--- config.mk ---
export PLATFORM = asap7
export DESIGN_NAME = instr_fetch
export DESIGN_NICKNAME = d
export VERILOG_FILES = /design/src/rtl/instr_fetch.sv
export SDC_FILE = /design/constraint.sdc
export NUM_CORES = 1
export LEC_CHECK = 0
export BUFFER_PORTS_ARGS = -buffer_cell BUFx2_ASAP7_75t_R
export CORE_MARGIN = 1.2
export CORE_UTILIZATION = 50
export CORNER = WC
export CTS_CLUSTER_SIZE = 30
export DETAILED_ROUTE_END_ITERATION = 7
export HOLD_SLACK_MARGIN = 15.0
export PLACE_DENSITY = 0.73
export REMOVE_ABC_BUFFERS = 1
export SLEW_MARGIN = 15
export SYNTH_ARGS = -nofsm -noshare
export SYNTH_HDL_FRONTEND = slang
export SYNTH_SLANG_ARGS = --single-unit
--- constraint.sdc ---
# times in ps, capacitances in fF
create_clock -name clk -period 410 [get_ports clk]
set_input_delay 20.5 -clock clk [delete_from_list [all_inputs] [get_ports clk]]
set_output_delay 20.5 -clock clk [all_outputs]
set_load 5 [all_outputs]
--- src/rtl/instr_fetch.sv ---
// Instruction fetch unit: issues sequential reads to a single-cycle-latency RAM
// and buffers the returned words with their addresses in a small FIFO that the
// decoder drains. A redirect flushes the buffer, drops any read still in flight,
// and restarts fetching at the new address.
module instr_fetch #(
    parameter logic [11:0] RESET_PC = 12'h000,
    parameter int          DEPTH    = 2
) (
    input  logic        clk,
    input  logic        rst,
    output logic [11:0] mem_addr,
    output logic        mem_re,
    input  logic [15:0] mem_rdata,
    input  logic        redirect,
    input  logic [11:0] redirect_pc,
    output logic [15:0] instr,
    output logic [11:0] instr_pc,
    output logic        instr_valid,
    input  logic        instr_ready
);

    // DEPTH is limited to 2..4, so two pointer bits and three count bits suffice.
    localparam int PW = (DEPTH > 2) ? 2 : 1;
    localparam int CW = (DEPTH > 3) ? 3 : 2;

    logic [11:0]   fetch_pc;
    logic [15:0]   fifo_data [DEPTH];
    logic [11:0]   fifo_pc   [DEPTH];
    logic [PW-1:0] head;
    logic [PW-1:0] tail;
    logic [CW-1:0] count;
    logic          inflight;
    logic [11:0]   inflight_pc;

    logic          pop;
    logic          push;
    logic          issue;
    logic [CW:0]   occupancy;
    logic [CW:0]   limit;

    function automatic logic [PW-1:0] ptr_inc(input logic [PW-1:0] p);
        if (p == PW'(DEPTH - 1)) begin
            return '0;
        end
        return p + PW'(1);
    endfunction

    assign instr_valid = (count != '0);
    assign instr       = instr_valid ? fifo_data[head] : 16'h0000;
    assign instr_pc    = instr_valid ? fifo_pc[head]   : 12'h000;
    assign mem_addr    = fetch_pc;
    assign mem_re      = issue;

    // Issue only when a buffer slot is guaranteed for the response; the in-flight
    // read already owns one slot, and a pop this cycle frees one.
    always_comb begin
        pop       = instr_valid && instr_ready && !redirect;
        push      = inflight && !redirect;
        occupancy = {1'b0, count} + (CW + 1)'(inflight);
        limit     = (CW + 1)'(DEPTH) + (CW + 1)'(pop);
        issue     = !rst && !redirect && (occupancy < limit);
    end

    // Fetch pointer, in-flight tracking and FIFO bookkeeping.
    always_ff @(posedge clk or posedge rst) begin
        if (rst) begin
            fetch_pc    <= RESET_PC;
            count       <= '0;
            head        <= '0;
            tail        <= '0;
            inflight    <= 1'b0;
            inflight_pc <= 12'h000;
        end else if (redirect) begin
            fetch_pc <= redirect_pc;
            count    <= '0;
            head     <= '0;
            tail     <= '0;
            inflight <= 1'b0;
        end else begin
            inflight <= issue;
            if (issue) begin
                inflight_pc <= fetch_pc;
                fetch_pc    <= fetch_pc + 12'd1;
            end
            if (push) begin
                tail <= ptr_inc(tail);
            end
            if (pop) begin
                head <= ptr_inc(head);
            end
            if (push && !pop) begin
                count <= count + CW'(1);
            end else if (pop && !push) begin
                count <= count - CW'(1);
            end
        end
    end

    // FIFO storage needs no reset: entries are only visible while counted.
    always_ff @(posedge clk) begin
        if (push) begin
            fifo_data[tail] <= mem_rdata;
            fifo_pc[tail]   <= inflight_pc;
        end
    end

endmodule

==> results.yml, run 1 <==
outcome:
  status: "complete, but fails checks"
  violations: "setup timing"
global_route:
  overflow: 0
  grtUsageTotal_pct: 8.553
  first_global_vias: 4438
  grt_max_degree: 45
  grt_pass1_wl_mm: 2.059
die:
  dieArea_um2: 181.5
  die_h_um: 13.47
  rows: 40
  initial_core_util_pct: 51.54
  core_area_um2: 119.0
  die_x_um: 13.47
  ios: 74
flow_run:
  max-cap-violations: 0
logic_synthesis:
  async_reset_ff_share_pct: 34.12
  synthTopCellsByArea: "DFFHQNx1 (27%), DFFASRHQNx1 (18%), BUFx2 (6.5%)"
  synth_comb_area_leader: "compound AO/OA/AOI/OAI gates"
  synth_cells: 461
  yosysSeqAreaShare_pct: 44.56
  synth_fa_ha_area_share_pct: 0
  ys.flop_type: "DFFHQNx1"
  synth_xor_area_share_pct: 0.5231
  yosys.area.top_type: "DFFHQNx1"
  ys_ff_latch: 85
  avgSynthCellArea_um2: 0.1330
  synth_top_area_share_pct: 26.63
  synthDistinctLibCells: 31
  synth_compound_area_share_pct: 23.73
  yosys_warnings: 1
  synth-simple-area-share_pct: 20.68
  synth_area_um2: 61.32
clock_tree:
  clkSlewWorstSetupHoldPaths_ps: 38
  htree_levels: 3
  cts_sinks: 85
  cts_root_buf: "BUFx4"
  clkLatencyLatePin_ps: 92
  numCtsBuffers: 9
  clockBufferDepth: 2
  cts_tree: "built"
power:
  p_total_w: 0.0006012
  p_leak_nw: 1001
  power_density_nw_per_um2: 7496
  ir_worst_vdd_mv: 5.115
timing:
  report.final.slew_viol_count: 0
  skew_ps: 6.301
  grt_setup_unrepaired: "true"
  max_freq_mhz: 2406
  fin_crit_ps: 415.7
  setup_violations: 28
  final.period_utilization_pct: 101.4
  tightestPinTransition_ps: 204.6
  hold_violations: 0
  setup_ws_ps: -5.715
  worst_slew_margin_rel_pct: 36.07
routing:
  wl_mm: 1.254
  drt-initial-drc-count: 125
  wire_per_inst_um: 1.727
  drt_first_pass_iters: 2
  avgViaCountPerCell: 6.431
  drtAntennaViolNets: 0
  drc: 0
  vias: 4669
placed_design:
  place.gp.congestion: 0.5334
  port_buffers: 73
  placed_cells: 604
  dpl.hpwl_um: 801.5
  postPlaceCellArea_um2: 67.56
critical_path:
  regToRegSetupSlack_ps: 10
  path_cells: "BUFx3 -> NAND2x2 -> BUFx6f -> OA211x2 -> BUFx6f"
  cpMostUsedCell: "BUFx6f"
  cp_max_fo: 6
  crit_path_end_kind: "primary output"
  start_kind: "flip-flop"
  rr_endpoint: "mem_addr[6]$_DFFE_PP0P_"
  max_stage_delay_ps: 107
  worstSetupPathType: "reg -> out"
  crit_path_end: "instr[3]"
  critPathArrivalTime_ps: 395
  setup.worst_path.start: "count[1]$_DFFE_PP0P_"
  r2r_start: "count[0]$_DFFE_PP0P_"
  worstPathRequired_ps: 390
  slowest_stage: "DFFASRHQNx1"
  r2r_cells: 4
cells_and_area:
  multi_input_area_um2: 27.63
  seqCellArea_um2: 27.32
  fillers: 584
  fin_nets: 673
  drive_above_1_share_pct: 48.61
  stdcell_count: 726
  area_growth_pct: 30.79
  antenna_cells: 0
  fin_area_um2: 80.20
worst_hold_path:
  min-delay-path-class: "in -> reg"
final cells by class:
cell class	instances	share of cell area [%]
inverter	47	2.618
sequential	85	34.07
clock buffer	16	2.836
tap	80	2.909
tie	29	1.582
multi-input combinational	270	34.45
timing repair buffer	199	21.54
flip-flops by register name (all words and copies together), names as in the netlist:
| register | flops |
|---|---|
| tail | 1 |
| head | 1 |
| inflight_pc | 12 |
| fifo_data | 32 |
| fifo_pc | 24 |
| inflight | 1 |
| mem_addr | 12 |
| count | 2 |
cell families (layout without fill, tap and decap cells):
logic type | Yosys count | after routing
buffers and inverters | 105 | 262
AOI/OAI and AO/OA | 126 | 126
DFF | 85 | 85
and+or+nand+nor | 142 | 142
other | 1 | 29
xor gates and xnor gates | 2 | 2
layer usage:
metal,routed length [um],vias up,global-route usage (%)
M1,-,1846,-
M4,121,32,2.428
M7,0,-,0
M2,473,2556,19.28
M5,36,0,2.521
M6,0,0,0
M3,622,235,17.51
cells in the mapped netlist, drive strengths merged (3+ instances only):
master	instances
OA211	30
NAND2	43
DFFASRHQN	29
AO221	7
OA31	7
OR2	4
INV	47
AND3	17
AND2	32
DFFHQN	56
NOR2	27
AO21	37
AND4	3
AOI21	26
OR3	8
OA21	15
OR4	6
BUF	58
through the flow:
stage | hold WS (ps) | util (%) | setup TNS, ps | setup slack (ps)
finish | 18.95 | 67.41 | -113.9 | -5.715
detailed placement | 61.51 | 56.79 | 0 | 18.48
global route | 16.19 | 67.41 | -471.2 | -18.22
global placement | 61.15 | 56.79 | 0 | 25.54
CTS | 15.29 | 67.00 | -145.5 | -7.553
floorplan | 33.22 | - | -6788 | -112.3
how the worst min path moves through the flow:
| stage | slack (ps) | cells after the start | to | startpoint |
|---|---|---|---|---|
| 2_1_floorplan | 33 | 1 | fifo_data[1][0]$_DFFE_PP_ | mem_rdata[0] |
| 3_3_place_gp | 61 | 2 | fifo_data[1][14]$_DFFE_PP_ | mem_rdata[14] |
| 3_5_place_dp | 62 | 2 | fifo_data[0][11]$_DFFE_PP_ | mem_rdata[11] |
| 4_1_cts | 15 | 4 | mem_addr[4]$_DFFE_PP0P_ | redirect_pc[4] |
| 5_1_grt | 16 | 4 | mem_addr[10]$_DFFE_PP0P_ | redirect_pc[10] |
| 6_report | 19 | 4 | mem_addr[9]$_DFFE_PP0P_ | redirect_pc[9] |
report_power, final:
group	internal, W	switching, W
Sequential	0.000252	0.0000266
Combinational	0.0000976	0.0000775
Clock	0.0000827	0.0000635
Total	0.000433	0.000168
placed cells by master (no fill, tap or decap):
cell / Yosys / layout
AND2x2: 32 / 32
AND3x1: 17 / 17
AND4x1: 3 / 3
AND5x1: 1 / 1
AO21x1: 37 / 36
AO21x2: 0 / 1
AO221x1: 7 / 7
AO222x2: 2 / 2
AO31x2: 1 / 1
AO32x1: 1 / 1
AOI21x1: 26 / 26
BUFx10: 0 / 3
BUFx2: 55 / 160
BUFx24: 0 / 1
BUFx3: 2 / 3
BUFx4: 0 / 9
BUFx4f: 0 / 2
BUFx6f: 1 / 36
BUFx8: 0 / 1
DFFASRHQNx1: 29 / 29
DFFHQNx1: 56 / 56
INVx1: 46 / 45
INVx2: 1 / 1
INVx3: 0 / 1
NAND2x1: 42 / 41
NAND2x2: 1 / 2
NOR2x1: 27 / 27
OA211x2: 30 / 30
OA21x2: 15 / 15
OA31x2: 7 / 7
OR2x2: 4 / 4
OR3x1: 7 / 7
OR3x2: 1 / 1
OR4x1: 6 / 6
OR5x1: 1 / 1
TIEHIx1: 1 / 29
XNOR2x2: 1 / 1
XOR2x2: 1 / 1
critical path, delay by kind of cell (launching register included):
kind / cells / cell delay, ps
AND/OR/NAND/NOR: 1 / 35
flip-flops: 1 / 107
buffers and inverters: 3 / 116
AO/OA/AOI/OAI: 1 / 43
repair_timing:
item	4_1_cts	5_1_grt
gates resized for setup	101	5
setup buffers	5	2
hold endpoints to repair	46	3
gates cloned	3	0
endpoints found under the setup margin	30	34
pin swaps	0	7
hold buffers	93	3
Power figures use the tool's default switching activity.
==> inputs of run 2 (changes only) <==
Settings changed: CTS_CLUSTER_DIAMETER from default to 20, SLEW_MARGIN 15 to 10.
Clock period 410 ps to 440 ps, I/O delays scaled along.
==> run 2 against run 1 <==
The run now ends clean; combinational power shrank 13%; first-iteration DRC count shrank 34%; cell area fell by 4.1%; cell count fell by 0.96%; utilization down 2.7 points; die area stayed put; setup slack gained 22 ps; sequential share of layout area up 1.4 points; clock-buffer cell count decreased by 2; sequential cell count stayed put; clock skew is 0.42 ps higher; via count down 2.6%; largest power group unchanged; highest routed layer unchanged.
==> results.yml, run 2 (synthesis gave the netlist of run 1 again) <==
outcome:
  status: "finished, final reports clean"
timing:
  max_freq_mhz: 2361
  fin_crit_ps: 423.5
  worst_slew_margin_rel_pct: 38.48
  report.final.slew_viol_count: 0
  hold_violations: 0
  final.period_utilization_pct: 96.25
  whs_ps: 19.93
  tightestPinTransition_ps: 196.9
  skew_ps: 6.717
  setup_violations: 0
  grt_setup_unrepaired: "false"
cells_and_area:
  fin_nets: 666
  area_growth_pct: 25.49
  reg_top3: "fifo_data: 32 flops, fifo_pc: 24 flops"
  stdcell_count: 719
  layout_common_cells: "BUFx2 (185), DFFHQNx1 (56), INVx1 (45), NAND2x1 (42), AO21x1 (36)"
  antenna_cells: 0
  largest_reg_flops: 32
  drive_above_1_share_pct: 47.89
  fillers: 600
  largest_register: "fifo_data"
  fin_area_um2: 76.95
  layout_commonest_cell: "BUFx2"
power:
  p_leak_nw: 859.2
  ir_worst_vdd_mv: 4.064
  power_density_nw_per_um2: 6993
  p_total_w: 0.0005381
clock_tree:
  clockBufferDepth: 2
  numCtsBuffers: 9
  htree_levels: 3
  cts_root_buf: "BUFx4"
  clkLatencyLatePin_ps: 94
  clkSlewWorstSetupHoldPaths_ps: 38
  cts_tree: "built"
  cts_sinks: 85
critical_path:
  cp_top_family: "flip-flops"
  slowest_stage: "DFFASRHQNx1"
  max_stage_delay_ps: 115
  cp_max_fo: 6
  worstPathRequired_ps: 418
  start_kind: "flip-flop"
  critPathArrivalTime_ps: 402
  path_cells: "AO21x1 -> AO21x2 -> NAND2x2 -> INVx2 -> BUFx3"
  worstSetupPathType: "reg -> out"
  crit_path_end_kind: "primary output"
  path_buf_inv: 2
global_route:
  grt_max_degree: 45
  grtUsageTotal_pct: 8.130
  overflow: 0
  first_global_vias: 4265
  grt_pass1_wl_mm: 1.972
die:
  dieArea_um2: 181.5
  core_area_um2: 119.0
  ios: 74
  die_h_um: 13.47
  initial_core_util_pct: 51.54
  rows: 40
  die_x_um: 13.47
flow_run:
  max-cap-violations: 0
worst_hold_path:
  min-delay-path-class: "in -> reg"
routing:
  drt_first_pass_iters: 4
  vias: 4546
  avgViaCountPerCell: 6.323
  wl_mm: 1.181
  drc: 0
  drtAntennaViolNets: 0
  wire_per_inst_um: 1.643
  drt-initial-drc-count: 83
placed_design:
  placed_cells: 600
  postPlaceCellArea_um2: 67.26
  port_buffers: 73
  place.gp.congestion: 0.5215
  dpl.hpwl_um: 771.1
run 2: worst paths after layout:
| kind | startpoint | endpoint | slack [ps] | cells past startpoint |
|---|---|---|---|---|
| max | count[1]$_DFFE_PP0P_ | mem_re | 16 | 5 |
| min | redirect_pc[0] | mem_addr[0]$_DFFE_PP0P_ | 20 | 5 |
| max reg2reg | count[0]$_DFFE_PP0P_ | mem_addr[8]$_DFFE_PP0P_ | 18 | 5 |
| min reg2reg | fifo_pc[0][9]$_DFFE_PP_ | fifo_pc[0][9]$_DFFE_PP_ | 79 | 1 |
| max in group asynchronous | rst | mem_addr[9]$_DFFE_PP0P_ | 344 | 3 |
| min in group asynchronous | rst | mem_addr[3]$_DFFE_PP0P_ | 36 | 3 |
run 2: worst min-delay path, stage by stage:
cell and delay [ps]:
BUFx2 23, BUFx2 26, BUFx2 26, AND2x2 27, AO31x2 19
run 2: area by class of cell:
| class | instances | area, um^2 | area share, % |
|---|---|---|---|
| clock buffers | 14 | 1.895 | 2.463 |
| clock inverters | 2 | 0.1458 | 0.1895 |
| inverters | 47 | 2.085 | 2.709 |
| multi-input cells | 270 | 27.57 | 35.83 |
| flip-flops and latches | 85 | 27.32 | 35.51 |
| well taps | 80 | 2.333 | 3.031 |
| tie cells | 29 | 1.268 | 1.648 |
| repair buffers | 192 | 14.33 | 18.62 |
run 2: repair_timing:
| action | in CTS | in global routing |
|---|---|---|
| pin swaps | 1 | 0 |
| endpoints found under the setup margin | 25 | 24 |
| hold buffers | 95 | 4 |
| endpoints found under the hold margin | 74 | 4 |
| setup buffers | 4 | 0 |
| resized for setup | 2 | 8 |
run 2: per-layer routing:
metal  up-vias  wire (um)  global-route usage [%]
M7           -          0                       0
M6           0          0                       0
M5           0         28                   2.476
M4          33        127                   2.647
M3         226        572                   15.99
M2        2455        452                   18.74
M1        1832          -                       -
run 2: where the power goes:
group | total (W) | leakage, nW | switching, W | internal (W)
registers | 0.000261 | 242 | 0.0000251 | 0.000235
clock network | 0.000125 | 36.5 | 0.0000594 | 0.0000651
logic | 0.000153 | 580 | 0.0000692 | 0.0000832
total | 0.000538 | 859 | 0.000154 | 0.000384
run 2: per-stage QoR:
| stage | setup WS, ps | util (%) | TNS (ps) |
|---|---|---|---|
| after detailed placement | 51.97 | 56.53 | 0 |
| after global placement | 53.97 | 56.53 | 0 |
| after global routing | 4.625 | 64.68 | 0 |
| after CTS | 1.010 | 64.34 | 0 |
| after floorplan | -82.26 | - | -4184 |
| final | 16.49 | 64.68 | 0 |
==> inputs of run 3 (changes only) <==
Settings changed: CELL_PAD_IN_SITES_DETAIL_PLACEMENT from default to 1, CELL_PAD_IN_SITES_GLOBAL_PLACEMENT from default to 1, CORE_UTILIZATION 50 to 45, PLACE_DENSITY 0.73 to default, PLACE_DENSITY_LB_ADDON from default to 0.1, RECOVER_POWER from default to 50.
==> run 3 against run 2 <==
The flow now finishes with violations (slew limit); power down 2.8%; clock-buffer cell count is 1 lower; die area up 9.1%; worst hold slack better by 0.60 ps; register-to-register slack worse by 5 ps.
==> results.yml, run 3 (synthesis gave the netlist of run 1 again) <==
outcome:
  status: "complete, but fails checks"
  violations: "slew limit"
power:
  power_density_nw_per_um2: 6590
  ir_worst_vdd_mv: 2.833
  p_leak_nw: 950.1
routing:
  wire_per_inst_um: 1.889
  vias: 4755
  drtAntennaViolNets: 0
  dr.max_layer_used: "M5"
  wl_mm: 1.396
  drt-initial-drc-count: 95
  m2_length_um: 563
  drt_first_pass_iters: 5
  avgViaCountPerCell: 6.434
  m3_length_um: 688
  drc: 0
  wl_m4_um: 99
worst_hold_path:
  hold_path_startpoint: "instr_ready"
  min-delay-path-class: "in -> reg"
timing:
  whs_ps: 20.53
  final.period_utilization_pct: 97.70
  grt_setup_unrepaired: "true"
  hold_violations: 0
  tightestPinTransition_ps: 391.4
  setup_violations: 0
  fin_crit_ps: 429.9
  report.final.slew_viol_count: 30
  max_freq_mhz: 2326
  skew_ps: 6.485
  worst_slew_margin_rel_pct: -22.31
  setup_ws_ps: 10.12
clock_tree:
  clkSlewWorstSetupHoldPaths_ps: 37
  cts_sinks: 85
  numCtsBuffers: 9
  cts_tree: "built"
  htree_levels: 3
  cts_root_buf: "BUFx4"
  clockBufferDepth: 2
  clkLatencyLatePin_ps: 93
placed_design:
  place.gp.congestion: 0.5165
  dpl.hpwl_um: 856.7
  dp_slack_ps: 46.50
  placed_cells: 610
  port_buffers: 73
  postPlaceCellArea_um2: 67.80
global_route:
  grt_pass1_wl_mm: 2.177
  grt_max_degree: 45
  first_global_vias: 4553
  overflow: 0
  grtUsageTotal_pct: 8.627
cells_and_area:
  stdcell_count: 739
  fillers: 1004
  reg_top3: "fifo_data: 32 flops, fifo_pc: 24 flops"
  largest_reg_flops: 32
  layout_commonest_cell: "BUFx2"
  largest_register: "fifo_data"
  area_growth_pct: 29.39
  drive_above_1_share_pct: 49.31
  fin_nets: 683
  layout_common_cells: "BUFx2 (176), DFFHQNx1 (56), INVx1 (46), NAND2x1 (41), AO21x1 (36)"
  fin_area_um2: 79.34
  antenna_cells: 0
flow_run:
  max-cap-violations: 0
die:
  initial_core_util_pct: 46.58
  ios: 74
  die_x_um: 14.07
  dieArea_um2: 198.0
  die_h_um: 14.07
  core_area_um2: 131.7
  rows: 42
critical_path:
  crit_path_end_kind: "primary output"
  start_kind: "flip-flop"
  r2r_start: "count[1]$_DFFE_PP0P_"
  critPathArrivalTime_ps: 408
  worstPathRequired_ps: 418
  setup.worst_path.start: "count[1]$_DFFE_PP0P_"
  cp_max_fo: 7
  regToRegSetupSlack_ps: 12
  worstSetupPathType: "reg -> out"
-- run 3: power by group --
part	total, W	switching (W)	internal, W
Sequential	0.000261	0.0000250	0.000235
Clock	0.0000999	0.0000584	0.0000415
Combinational	0.000162	0.0000725	0.0000893
-- run 3: worst paths after layout --
check                                                 to  depth (start not counted)
worst max register to register   mem_addr[2]$_DFFE_PP0P_                          8
worst min-delay path                    head$_DFFE_PP0P_                          4
min in group asynchronous        mem_addr[4]$_DFFE_PP0P_                          4
worst max-delay path                            instr[9]                          6
max in group asynchronous       mem_addr[10]$_DFFE_PP0P_                          4
worst min register to register   fifo_pc[0][1]$_DFFE_PP_                          1
-- run 3: through the flow --
| step | total power, W | util [%] | setup TNS (ps) |
|---|---|---|---|
| 2_1_floorplan | 0.0003739 | - | -4184 |
| 3_3_place_gp | 0.0003987 | 51.50 | 0 |
| 3_5_place_dp | 0.0004018 | 51.50 | 0 |
| 4_1_cts | 0.0005170 | 58.19 | 0 |
| 5_1_grt | 0.0005417 | 60.27 | -32.93 |
| 6_report | 0.0005229 | 60.27 | 0 |
-- run 3: critical path, cell delays in order (launching register included) --
cell         delay [ps]
DFFASRHQNx1          96
BUFx3                39
NAND2x2              22
BUFx6f               35
BUFx6f               29
OA211x2              58
BUFx6f               33
-- run 3: layout make-up --
cell class / instances / area, um^2 / area share [%]
timing repair buffer: 209 / 17.13 / 21.59
tie: 29 / 1.268 / 1.599
sequential: 85 / 27.32 / 34.44
clock inverter: 2 / 0.1458 / 0.1838
inverter: 47 / 2.070 / 2.609
clock buffer: 13 / 1.312 / 1.654
tap: 84 / 2.449 / 3.087
multi-input combinational: 270 / 27.64 / 34.84
-- run 3: routing by layer --
layer / GRT usage [%] / vias up
M1: - / 1865
M2: 19.32 / 2613
M3: 17.47 / 235
M4: 2.096 / 42
M5: 3.243 / 0
M6: 0 / 0
M7: 0 / -
-- run 3: repair_timing --
item                                    CTS  global route
resized for setup                         7            64
gates cloned                              0             2
endpoints found under the setup margin   29            30
hold buffers                             98             3
pin swaps                                 1             8
setup buffers                             1            10
endpoints found under the hold margin    46             3
